[config.mk]
export PLATFORM = asap7
export DESIGN_NAME = bus_timer
export DESIGN_NICKNAME = d
export VERILOG_FILES = /design/src/rtl/bus_timer.sv
export SDC_FILE = /design/constraint.sdc
export NUM_CORES = 1
export LEC_CHECK = 0
export ABC_AREA = 1
export BUFFER_PORTS_ARGS = -buffer_cell BUFx4_ASAP7_75t_R
export CAP_MARGIN = 20
export CORE_MARGIN = 1.5
export CORE_UTILIZATION = 50
export CORNER = WC
export DETAILED_ROUTE_END_ITERATION = 12
export PLACE_DENSITY = 0.74
export SETUP_SLACK_MARGIN = 20.0
export SLEW_MARGIN = 10
export SYNTH_ARGS = -nofsm -noshare
export SYNTH_HDL_FRONTEND = slang
export SYNTH_SLANG_ARGS = --single-unit
[constraint.sdc]
# times in ps, capacitances in fF
create_clock -name cpu_clk -period 390 [get_ports cpu_clk]
set_clock_uncertainty 20 [all_clocks]
set_input_delay 0 -clock cpu_clk [delete_from_list [all_inputs] [get_ports cpu_clk]]
set_output_delay 0 -clock cpu_clk [all_outputs]
set_load 5 [all_outputs]
[src/rtl/bus_timer.sv]
// bus_timer: memory-mapped 32-bit interval timer responding on the CPU bus.
// Four word registers: CTRL, INTR, EXPR, COUNTER; level irq on expiry.
module bus_timer #(
    parameter logic [31:0] EXPR_RST = 32'h0000_0000
) (
    input  logic        cpu_clk,
    input  logic        cpu_rstn,
    input  logic        cs_n,
    input  logic        as_n,
    input  logic        rw,
    input  logic [1:0]  addr,
    input  logic [31:0] wr_data,
    output logic [31:0] rd_data,
    output logic        rdy_n,
    output logic        irq
);

    localparam logic [1:0] A_CTRL = 2'd0;
    localparam logic [1:0] A_INTR = 2'd1;
    localparam logic [1:0] A_EXPR = 2'd2;
    localparam logic [1:0] A_CNT  = 2'd3;

    logic        start_q, start_d;
    logic        per_q, per_d;
    logic        intr_q, intr_d;
    logic [31:0] expr_q, expr_d;
    logic [31:0] cnt_q, cnt_d;
    logic [31:0] rdata_q, rdata_d;
    logic        rdy_n_q, rdy_n_d;

    logic        acc;
    logic        wr;
    logic        match;
    logic [31:0] rmux;

    assign acc   = !cs_n && !as_n;
    assign wr    = acc && !rw;
    assign match = start_q && (cnt_q == expr_q);

    // Read mux over the pre-update register values
    always_comb begin
        rmux = 32'h0;
        unique case (addr)
            A_CTRL:  rmux = {30'h0, per_q, start_q};
            A_INTR:  rmux = {31'h0, intr_q};
            A_EXPR:  rmux = expr_q;
            A_CNT:   rmux = cnt_q;
            default: rmux = 32'h0;
        endcase
    end

    // Next state: counting, then bus writes, then expiry forces the flag
    always_comb begin
        start_d = start_q;
        per_d   = per_q;
        intr_d  = intr_q;
        expr_d  = expr_q;
        cnt_d   = cnt_q;
        if (start_q) begin
            if (match) begin
                cnt_d = 32'h0;
                if (!per_q) begin
                    start_d = 1'b0;
                end
            end else begin
                cnt_d = cnt_q + 32'd1;
            end
        end
        if (wr) begin
            unique case (addr)
                A_CTRL: begin
                    start_d = wr_data[0];
                    per_d   = wr_data[1];
                end
                A_INTR:  intr_d = wr_data[0];
                A_EXPR:  expr_d = wr_data;
                A_CNT:   cnt_d  = wr_data;
                default: ;
            endcase
        end
        // An expiry must never be lost to a same-edge software clear
        if (match) begin
            intr_d = 1'b1;
        end
        rdy_n_d = !acc;
        rdata_d = (acc && rw) ? rmux : 32'h0;
    end

    // State and registered bus response
    always_ff @(posedge cpu_clk or negedge cpu_rstn) begin
        if (!cpu_rstn) begin
            start_q <= 1'b0;
            per_q   <= 1'b0;
            intr_q  <= 1'b0;
            expr_q  <= EXPR_RST;
            cnt_q   <= 32'h0;
            rdata_q <= 32'h0;
            rdy_n_q <= 1'b1;
        end else begin
            start_q <= start_d;
            per_q   <= per_d;
            intr_q  <= intr_d;
            expr_q  <= expr_d;
            cnt_q   <= cnt_d;
            rdata_q <= rdata_d;
            rdy_n_q <= rdy_n_d;
        end
    end

    assign rd_data = rdata_q;
    assign rdy_n   = rdy_n_q;
    assign irq     = intr_q;

endmodule

==> results of run 1 <==
-- critical path, cell delays in order (launching register included) --
cell and delay (ps):
DFFASRHQNx1 111, XNOR2x1 43, NAND2x1 28, NOR2x1 30, NAND2x2 23, NOR2x1 25, NAND2x2 21, OAI21x1 23
BUFx6f 48, OAI21x1 27
-- metrics by stage --
| stage | power, mW | utilization [%] | TNS [ps] | cells |
|---|---|---|---|---|
| after floorplan | 0.5059 | - | -1408 | 752 |
| after global placement | 0.5990 | 62.76 | -1029 | 1009 |
| after detailed placement | 0.6033 | 62.76 | -1195 | 1009 |
| after CTS | 0.7561 | 70.03 | -1337 | 1174 |
| after global routing | 0.7880 | 70.30 | -1788 | 1177 |
| final | 0.7579 | 70.30 | -1310 | 1177 |
-- layout by cell type (no fill, tap or decap), types with 2 or more instances in the layout --
master / instances
DFFASRHQNx1: 100
BUFx8: 2
AND3x1: 46
BUFx3: 13
INVx1: 108
INVx3: 3
AND4x1: 2
NAND3x2: 2
OA21x2: 5
TIEHIx1: 100
AO21x1: 39
INVx2: 7
NOR2x2: 3
XOR2x2: 14
BUFx4: 81
BUFx2: 246
AND2x2: 39
OR2x2: 2
OAI21x1: 49
OR3x1: 4
AND2x4: 2
NAND2x2: 8
XNOR2x1: 32
NAND3x1: 6
BUFx6f: 6
AO22x1: 31
NAND2x1: 79
NOR2x1: 43
-- flip-flops by register name, summed over array words and instances, names as in the netlist --
register	cells
cnt_q	32
expr_q	32
rd_data	32
irq	1
per_q	1
rdy_n	1
start_q	1
-- cells by family (layout without fill, tap and decap cells) --
kind of cell           Yosys count  in the layout  share of synthesized area, %
AO/OA/AOI/OAI                  125            125                         15.48
other                            1            100                       0.04890
buffers and inverters          142            469                         8.280
AND/OR/NAND/NOR                237            237                         24.66
XOR/XNOR                        48             48                         9.144
flip-flops                     100            100                         42.38
-- power by group through the flow --
stage | clock (mW) | combinational (mW) | sequential (mW)
2_1_floorplan | 0 | 0.216 | 0.290
3_3_place_gp | 0 | 0.320 | 0.279
3_5_place_dp | 0 | 0.323 | 0.281
4_1_cts | 0.136 | 0.346 | 0.274
5_1_grt | 0.144 | 0.367 | 0.277
6_report | 0.135 | 0.349 | 0.274
-- cells in the mapped netlist --
cell type	n
TIEHIx1	1
AND4x1	2
XNOR2x1	32
OAI21x1	49
DFFASRHQNx1	100
BUFx2	22
OA21x2	5
NAND3x1	8
BUFx12f	1
XOR2x2	14
NAND2x2	8
BUFx6f	3
XOR2x1	1
NOR2x1	44
AO22x1	31
NAND2x1	79
INVx2	2
AND2x2	40
AND2x4	1
AO221x1	1
AND3x1	46
NOR2x2	2
XNOR2x2	1
OR2x2	2
INVx1	114
OR3x1	4
NOR3x1	1
AO21x1	39
-- per-layer routing --
| metal | share of wire, % | vias up | global-route usage, % |
|---|---|---|---|
| M6 | 0 | 0 | 0 |
| M4 | 11 | 60 | 2.162 |
| M2 | 34 | 3786 | 20.66 |
| M5 | 3.1 | 0 | 2.360 |
| M1 | - | 2733 | - |
| M7 | 0 | - | 0 |
| M3 | 53 | 449 | 19.86 |
-- repair_timing --
item,CTS,global route
resized for setup,5,7
hold buffers,145,2
setup buffers,5,2
hold endpoints to repair,170,1
cloned,0,0
pin swaps,6,2
setup endpoints to repair,34,35
-- area by class of cell --
class                      count  area share (%)
clock buffer                  12           1.187
clock inverter                 3          0.1880
inverter                     116           4.196
multi-input combinational    410           35.95
sequential                   100           30.56
tap                           98           2.303
tie                          100           3.526
timing repair buffer         338           22.09
-- final timing paths --
kind                       startpoint     endpoint  slack, ps  cells past startpoint
max                         cnt_q[19]     cnt_q[6]        -46                      9
max in group asynchronous    cpu_rstn  rd_data[15]        159                      7
min                           addr[0]   rd_data[1]          9                      6
min reg2reg                expr_q[24]   expr_q[24]         99                      2
max reg2reg                 cnt_q[19]     cnt_q[6]        -46                      9
min in group asynchronous    cpu_rstn  rd_data[31]         15                      6
==> metrics.md, run 1 <==
| Metric | Value |
|---|---|
| Status | `finished, violations left` |
| Failing checks | `setup timing` |
| Startpoint Class | `register` |
| Final Cell Area | `124.1 um^2` |
| GRT Resource Usage Total | `9.270%` |
| Crit-path max FO | `18` |
| Sw Ratio | `37.79%` |
| Pre-CTS setup slack | `-41.36 ps` |
| M2 WL | `665 um` |
| PwrDens | `6109 nW/um^2` |
| DR vias | `around 7000` |
| Filler cells | `858` |
| Synth warn | `1` |
| Cells after Synth | `653` |
| Register area | `between 30 and 40 um^2` |
| Worst-Skew Late Latency | `slightly below 100 ps` |
| Boundary pin count | `73` |
| First-pass GRT wire length | `3.226 mm` |
| Drt pass-1 iters | `4` |
| Final Hold Viols | `0` |
| CTS tree | `built` |
| Multi-input gate area | `about 45 um^2` |
| Nets@finish | `1114` |
| Wire length per cell | `approximately 1.7 um` |
| CP required | `about 440 ps` |
| Max Clock Freq | `2.292 GHz` |
| Core area | `176.5 um^2` |
| N_diodes | `0` |
| H-tree depth | `3` |
| Critical Path AT | `about 480 ps` |
| Post-synth cell types | `28` |
| Via density | `5.971` |
| Synthesized area | `just under 90 um^2` |
| Critical Path Sink Type | `register` |
| Yosys top cell by area | `DFFASRHQNx1` |
| Top post-synthesis cells by area | `DFFASRHQNx1 42%, NAND2x1 7.7%, OAI21x1 6.4%` |
| Vias in the first global route | `6822` |
| Die X | `~16 um` |
| Routability cong. | `0.5696` |
| Max VDD drop | `roughly 0.0029 V` |
| Fin crit share | `111.9%` |
| Setup WS post-layout | `-46.34 ps` |
| RSZ-0062 raised after global routing | `true` |
| Yosys reg bits | `100` |
| Clock transition at path regs | `44 ps` |
| Routed wl M3 | `approximately 1.0 mm` |
| Comb pwr share | `a little under half` |
| Area growth syn-to-layout | `38.70%` |
| Min-delay worst type | `primary input to register` |
| Remaining DRCs | `0` |
| Sequential share of the synthesized area | `42.38%` |
| Slew HR | `47.74%` |
| PortBufs | `72` |
| Final setup violating endpoints | `34` |
| Crit path time final | `436.3 ps` |
| Max Buffers Root-to-Sink | `2` |
| Total gr overflow | `0` |
| P_int | `between 400 and 500 uW` |
| CTS Root Cell | `BUFx4` |
| Max-cap viol count | `0` |
| Switch Pwr | `286.4 uW` |
| Initial core utilization | `50.69%` |
| M4 WL | `208 um` |
| Placement row count | `49` |
| Avg Cell Area, Syn | `about 0.14 um^2` |
| Kind of critical path | `register to register` |
| ANT nets after route | `0` |
| Clock sink count | `100` |
| Placed cell area | `110.8 um^2` |
| DR iter-0 viols | `109` |
| Largest net degree at the start of global routing | `50` |
| Leakage power | `1359 nW` |
| HPWL after DPL | `1.420 mm` |
| Synth top area share | `42.38%` |
| Reg power frac | `36.1%` |
| Die H | `16.38 um` |
| Final Max Slew Viols | `0` |
| Clock share of power | `17.8%` |
| Cts bufs inserted | `9` |
| Die area | `between 200 and 300 um^2` |
| Hold_ws | `8.793 ps` |
| Total wire length | `1.971 mm` |
| Fraction of layout cells with a size suffix above 1 | `40.59%` |
| Tightest Pin Transition | `167.2 ps` |
(Power assumes the default switching activity.)
==> run 2: changes to the inputs <==
- CTS_CLUSTER_DIAMETER: not set -> 8
- RECOVER_POWER: not set -> 50
- clock period: 390 -> 360 ps (I/O delays scaled with it)
==> run 2 against run 1 <==
  * The run still ends with setup timing unresolved
  * Final cell count grew 0.42%
  * Sequential share of layout area is essentially flat
  * Final area grew 0.15%
  * Clock-buffer cell count grew 1
  * Combinational power grew 13%
==> metrics.md, run 2 (synthesized netlist as in run 1, its figures left out) <==
| Metric | Value |
|---|---|
| Routability cong. | `0.5581 (-2.0%)` |
| Die H | `16.38 um (unchanged)` |
| Via density | `6.036 (+1.1%)` |
| PwrDens | `6665 nW/um^2 (+9.1%)` |
| Final Max Slew Viols | `0 (unchanged)` |
| DR iter-0 viols | `178 (+63%)` |
| ANT nets after route | `0 (unchanged)` |
| Drt pass-1 iters | `4 (unchanged)` |
| Failing checks | `setup timing` |
| Die area | `268.1 um^2 (unchanged)` |
| N_diodes | `0 (unchanged)` |
| Vias in the first global route | `7012 (+2.8%)` |
| Setup_tns | `-2408 ps (-1098 ps)` |
| Boundary pin count | `73 (unchanged)` |
| CTS tree | `built` |
| Largest net degree at the start of global routing | `42 (-16%)` |
| Total gr overflow | `0 (unchanged)` |
| Critical Path Sink Type | `register` |
| Status | `finished, violations left` |
| First-pass GRT wire length | `3.351 mm (+3.9%)` |
| PortBufs | `72 (unchanged)` |
| Placement row count | `49 (unchanged)` |
| Max Clock Freq | `2.278 GHz (-0.58%)` |
| Final setup violating endpoints | `34 (unchanged)` |
| Fin util | `70.41% (+0.11 points)` |
| Kind of critical path | `register to register` |
| Core area | `176.5 um^2 (unchanged)` |
| Setup WS post-layout | `-78.89 ps (-32.55 ps)` |
| Min-delay worst type | `primary input to register` |
| GRT Resource Usage Total | `9.615% (+0.35 points)` |
| Worst-Skew Late Latency | `96 ps (-3 ps)` |
| Nets@finish | `1120 (+0.54%)` |
| Crit-path max FO | `14 (-4)` |
| Most frequent cells in the layout | `247 x BUFx2, 110 x INVx1, 100 x DFFASRHQNx1, 100 x TIEHIx1, 81 x BUFx4` |
| Tightest Pin Transition | `300.5 ps (+133.3 ps)` |
| Clock transition at path regs | `41 ps (-3 ps)` |
| Leakage power | `1369 nW (+0.72%)` |
| Max VDD drop | `0.003496 V (+21%)` |
| RSZ-0062 raised after global routing | `true` |
| Crit path time final | `438.9 ps (+2.548 ps)` |
| Remaining DRCs | `0 (unchanged)` |
| DR vias | `7134 (+1.5%)` |
| Fin crit share | `121.9% (+10 points)` |
| Startpoint Class | `register` |
| Final Hold Viols | `0 (unchanged)` |
| Critical Path AT | `484 ps (about the same)` |
| Max Buffers Root-to-Sink | `2 (unchanged)` |
| Total wire length | `2.036 mm (+3.3%)` |
| Clock sink count | `100 (unchanged)` |
| Wire length per cell | `1.723 um (+2.9%)` |
| Most common cell after layout, fill and taps aside | `BUFx2` |
| H-tree depth | `3 (unchanged)` |
| Initial core utilization | `50.69% (unchanged)` |
| Die X | `16.38 um (unchanged)` |
| Area growth syn-to-layout | `38.91%` |
| Cts bufs inserted | `9 (unchanged)` |
| HPWL after DPL | `1.454 mm (+2.4%)` |
| Max-cap viol count | `0 (unchanged)` |
| Fraction of layout cells with a size suffix above 1 | `40.68% (+0.090 points)` |
| CTS Root Cell | `BUFx4` |
| CP required | `405 ps (-32 ps)` |
| Slew HR | `6.080% (-42 points)` |
[run 2: changes by cell type in the layout (fill, tap and decap cells not counted), sizes merged]
cell,previous run,this run
BUF,350,357
INV,119,117
[run 2: repair_timing]
action | in CTS | in global routing
hold endpoints to repair | 116 | 0
pin swaps | 3 | 2
setup buffers | 8 | 2
gates cloned | 1 | 0
setup endpoints to repair | 35 | 36
hold buffers | 144 | 0
[run 2: final cells by class]
cell class                      count  area, um^2
Multi-Input combinational cell    410       44.41
Timing Repair Buffer              344       27.91
Tie cell                          100       4.374
Tap cell                           98       2.858
Clock inverter                      1     0.07290
Inverter                          116       5.176
Clock buffer                       13       1.545
Fill cell                         898       52.21
Sequential cell                   100       37.91
[run 2: per-layer routing]
layer / share of wire, % / global-route usage [%] / routed length [um] / vias to the layer above
M4: 11 / 1.618 / 217 / 55
M5: 3.1 / 2.315 / 63 / 0
M7: 0 / 0 / 0 / -
M3: 53 / 21.39 / 1085 / 476
M1: - / - / - / 2741
M6: 0 / 0 / 0 / 0
M2: 33 / 21.15 / 670 / 3862
[run 2: per-stage QoR]
step / cell area [um^2] / worst slack, ps / power [mW] / instances / hold slack [ps]
after floorplan: 94.07 / -76.48 / 0.5479 / 752 / -62.84
after global placement: 111.1 / -72.84 / 0.6499 / 1014 / 22.60
after detailed placement: 111.1 / -83.57 / 0.6566 / 1014 / 22.85
after CTS: 124.2 / -80.40 / 0.8268 / 1181 / 0.4346
after global routing: 124.3 / -98.96 / 0.8606 / 1182 / 3.087
final: 124.3 / -78.89 / 0.8281 / 1182 / 5.007
[run 2: final timing paths]
kind,from,to,slack (ps),depth (start not counted)
setup / recovery,expr_q[24],cnt_q[17],-79,9
hold / removal,rw,expr_q[0],5,6
setup reg to reg,expr_q[24],cnt_q[17],-79,9
hold reg to reg,expr_q[24],expr_q[24],99,2
max in group asynchronous,cpu_rstn,rdy_n,117,6
min in group asynchronous,cpu_rstn,rd_data[11],25,6
[run 2: worst max-delay path: stages (launching register included)]
cell and delay (ps):
DFFASRHQNx1 111, XNOR2x1 42, NAND2x1 28, NOR2x1 33, NAND2x2 21, NOR2x1 25, NAND2x2 22, OAI21x1 32
BUFx6f 48, OAI21x1 22
[run 2: report_power, final]
group	total (mW)	switching, mW	internal (mW)	leakage [nW]
clock network	0.142	0.0800	0.0621	27.7
registers	0.293	0.0401	0.253	212
logic	0.393	0.190	0.202	1130
==> run 3: changes to the inputs <==
- CORE_MARGIN: 1.5 -> not set
- SKIP_LAST_GASP: not set -> 1
==> run 3 against run 2 <==
  * The flow still finishes with violations (setup timing)
  * Hold slack gained 0.98 ps
  * Final area barely moved
  * Global-route usage grew 1.1 points
  * Critical path depth unchanged
  * Sequential power is 1% higher
  * Largest cell class unchanged
==> metrics.md, run 3 (synthesized netlist as in run 1, its figures left out) <==
| Metric | Value |
|---|---|
| Status | `finished, violations left` |
| Failing checks | `setup timing` |
| GRT Resource Usage Total | `10.67% (+1.1 points)` |
| Final Hold Viols | `0 (unchanged)` |
| Hold_ws | `5.983 ps (+0.9762 ps)` |
| First-pass GRT wire length | `3.222 mm (-3.8%)` |
| Setup WS post-layout | `-78.14 ps (+0.7482 ps)` |
| Grt peak-use layer | `M3` |
| Fin cells | `1182 (unchanged)` |
| Die area | `236.4 um^2 (-12%)` |
| Switch Pwr | `315.0 uW (+1.7%)` |
| ANT nets after route | `0 (unchanged)` |
| Leakage power | `1363 nW (-0.41%)` |
| Die H | `15.38 um (-6.1%)` |
| Reg power frac | `35.8% (+0.4 points)` |
| Most frequent cells in the layout | `250 x BUFx2, 107 x INVx1, 100 x DFFASRHQNx1, 100 x TIEHIx1, 81 x BUFx4` |
| Die X | `15.38 um (-6.1%)` |
| CTS Root Cell | `BUFx4` |
| M4 WL | `177 um (-18%)` |
| Clock sink count | `100 (unchanged)` |
| Core area | `176.5 um^2 (unchanged)` |
| Sw Ratio | `37.99% (+0.59 points)` |
| Boundary pin count | `73 (unchanged)` |
| Max Buffers Root-to-Sink | `2 (unchanged)` |
| PortBufs | `72 (unchanged)` |
| Fin util | `70.39% (about the same)` |
| Tightest Pin Transition | `293.0 ps (-7.552 ps)` |
| Total power | `829.2 uW (+0.13%)` |
| Routed wl M3 | `1.039 mm (-4.2%)` |
| Initial core utilization | `50.69% (unchanged)` |
| Total gr overflow | `0 (unchanged)` |
| Vias in the first global route | `7041 (+0.41%)` |
| Final Max Slew Viols | `0 (unchanged)` |
| Final setup violating endpoints | `34 (unchanged)` |
| CP required | `409 ps (+3 ps)` |
| Clock transition at path regs | `45 ps (+5 ps)` |
| Startpoint Class | `register` |
| Total wire length | `1.952 mm (-4.1%)` |
| Via density | `5.911 (-2.1%)` |
| Cts bufs inserted | `9 (unchanged)` |
| Delay of the slowest cell on the worst path | `115 ps (+5 ps)` |
| Fraction of layout cells with a size suffix above 1 | `40.77% (+0.092 points)` |
| Min-delay worst type | `primary input to register` |
| Nets@finish | `1118 (-0.18%)` |
| DR vias | `6987 (-2.1%)` |
| Area growth syn-to-layout | `38.86% (about the same)` |
| Setup_tns | `-2434 ps (-25.39 ps)` |
| Largest net degree at the start of global routing | `64 (+52%)` |
| Wire length per cell | `1.651 um (-4.1%)` |
| PwrDens | `6676 nW/um^2 (+0.17%)` |
| Placement row count | `49 (unchanged)` |
| DR iter-0 viols | `104 (-42%)` |
| M2 WL | `673 um (+0.45%)` |
| Drt pass-1 iters | `4 (unchanged)` |
| Fin crit share | `121.7% (-0.21 points)` |
| Comb pwr share | `45.6% (-1.8 points)` |
| Worst-Skew Late Latency | `99 ps (+3 ps)` |
| Clock share of power | `18.6% (+1.4 points)` |
| Slew HR | `8.440% (+2.4 points)` |
| Kind of critical path | `register to register` |
| Max Clock Freq | `2.282 GHz (+0.17%)` |
| N_diodes | `0 (unchanged)` |
| RSZ-0062 raised after global routing | `true` |
| Max-cap viol count | `0 (unchanged)` |
| Routability cong. | `0.5746 (+3.0%)` |
| M4 Use GR | `2.334% (+0.72 points)` |
| DP Cell Count | `1017 (+0.30%)` |
| Most common cell after layout, fill and taps aside | `BUFx2` |
| H-tree depth | `3 (unchanged)` |
| Crit path time final | `438.1 ps (-0.7482 ps)` |
| Max VDD drop | `0.002808 V (-20%)` |
| Slowest CP cell | `DFFASRHQNx1` |
| HPWL after DPL | `1.407 mm (-3.3%)` |
| CTS tree | `built` |
| P_int | `512.9 uW (-0.82%)` |
| Grt M2 use | `22.93% (+1.8 points)` |
| Remaining DRCs | `0 (unchanged)` |
| M3 global-route usage | `23.73% (+2.3 points)` |
| Critical Path AT | `487 ps (+3 ps)` |
| Crit-path max FO | `17 (+3)` |
| Critical Path Sink Type | `register` |
| CP Cell Sequence | `XNOR2x1 > NAND2x1 > NOR2x1 > NAND2x1 > NOR2x1 > NAND2x2 > OAI21x1 > BUFx6f > OAI21x1` |
==> run 3: changes by cell type in the layout (fill, tap and decap cells not counted), moves of 3 or more <==
cell / before / now
INVx1: 110 / 107
INVx2: 5 / 9
BUFx2: 247 / 250
BUFx3: 19 / 13
==> run 3: worst max-delay path: cells and delay by family, from the launching register on <==
kind                      cells  cell delay, ps
and+or+nand+nor               5             128
DFF                           1             115
AOI/OAI and AO/OA             2              47
buffers and inverters         1              47
xor gates and xnor gates      1              43
==> run 3: path summary, 6_finish.rpt <==
path                                 start         end  slack [ps]  cells past startpoint
worst max-delay path             cnt_q[28]   cnt_q[15]         -78                      9
worst max register to register   cnt_q[28]   cnt_q[15]         -78                      9
min in group asynchronous         cpu_rstn   cnt_q[27]          24                      6
worst min-delay path                  as_n       rdy_n           6                      5
max in group asynchronous         cpu_rstn       rdy_n         127                      6
worst min register to register  expr_q[24]  expr_q[24]         100                      2
==> run 3: timing repair <==
action	CTS	global route
setup buffers	3	0
pin swaps	5	0
endpoints found under the hold margin	170	1
setup endpoints to repair	34	35
hold buffers	145	1
==> run 3: through the flow <==
stage	instance area, um^2	setup WS, ps
CTS	124.3	-76.20
floorplan	94.07	-76.48
finish	124.2	-78.14
global placement	111.5	-64.95
detailed placement	111.5	-70.07
global route	124.2	-91.05
==> run 3: power by group through the flow <==
| stage | sequential, mW | combinational [mW] | clock [mW] |
|---|---|---|---|
| 2_1_floorplan | 0.314 | 0.234 | 0 |
| 3_3_place_gp | 0.302 | 0.351 | 0 |
| 3_5_place_dp | 0.304 | 0.354 | 0 |
| 4_1_cts | 0.297 | 0.376 | 0.155 |
| 5_1_grt | 0.300 | 0.397 | 0.163 |
| 6_report | 0.297 | 0.378 | 0.154 |
==> run 3: final cells by class <==
class	count	area, um^2
Clock inverter	4	0.3499
Sequential cell	100	37.91
Clock buffer	12	1.502
Fill cell	880	52.25
Tap cell	98	2.858
Multi-Input combinational cell	410	44.34
Timing Repair Buffer	342	27.67
Inverter	116	5.205
Tie cell	100	4.374
==> run 3: routing by layer <==
| layer | share of wire [%] | up-vias |
|---|---|---|
| M1 | - | 2739 |
| M2 | 34 | 3774 |
| M3 | 53 | 405 |
| M4 | 9.1 | 67 |
| M5 | 3.1 | 2 |
| M6 | 0 | 0 |
| M7 | 0 | - |
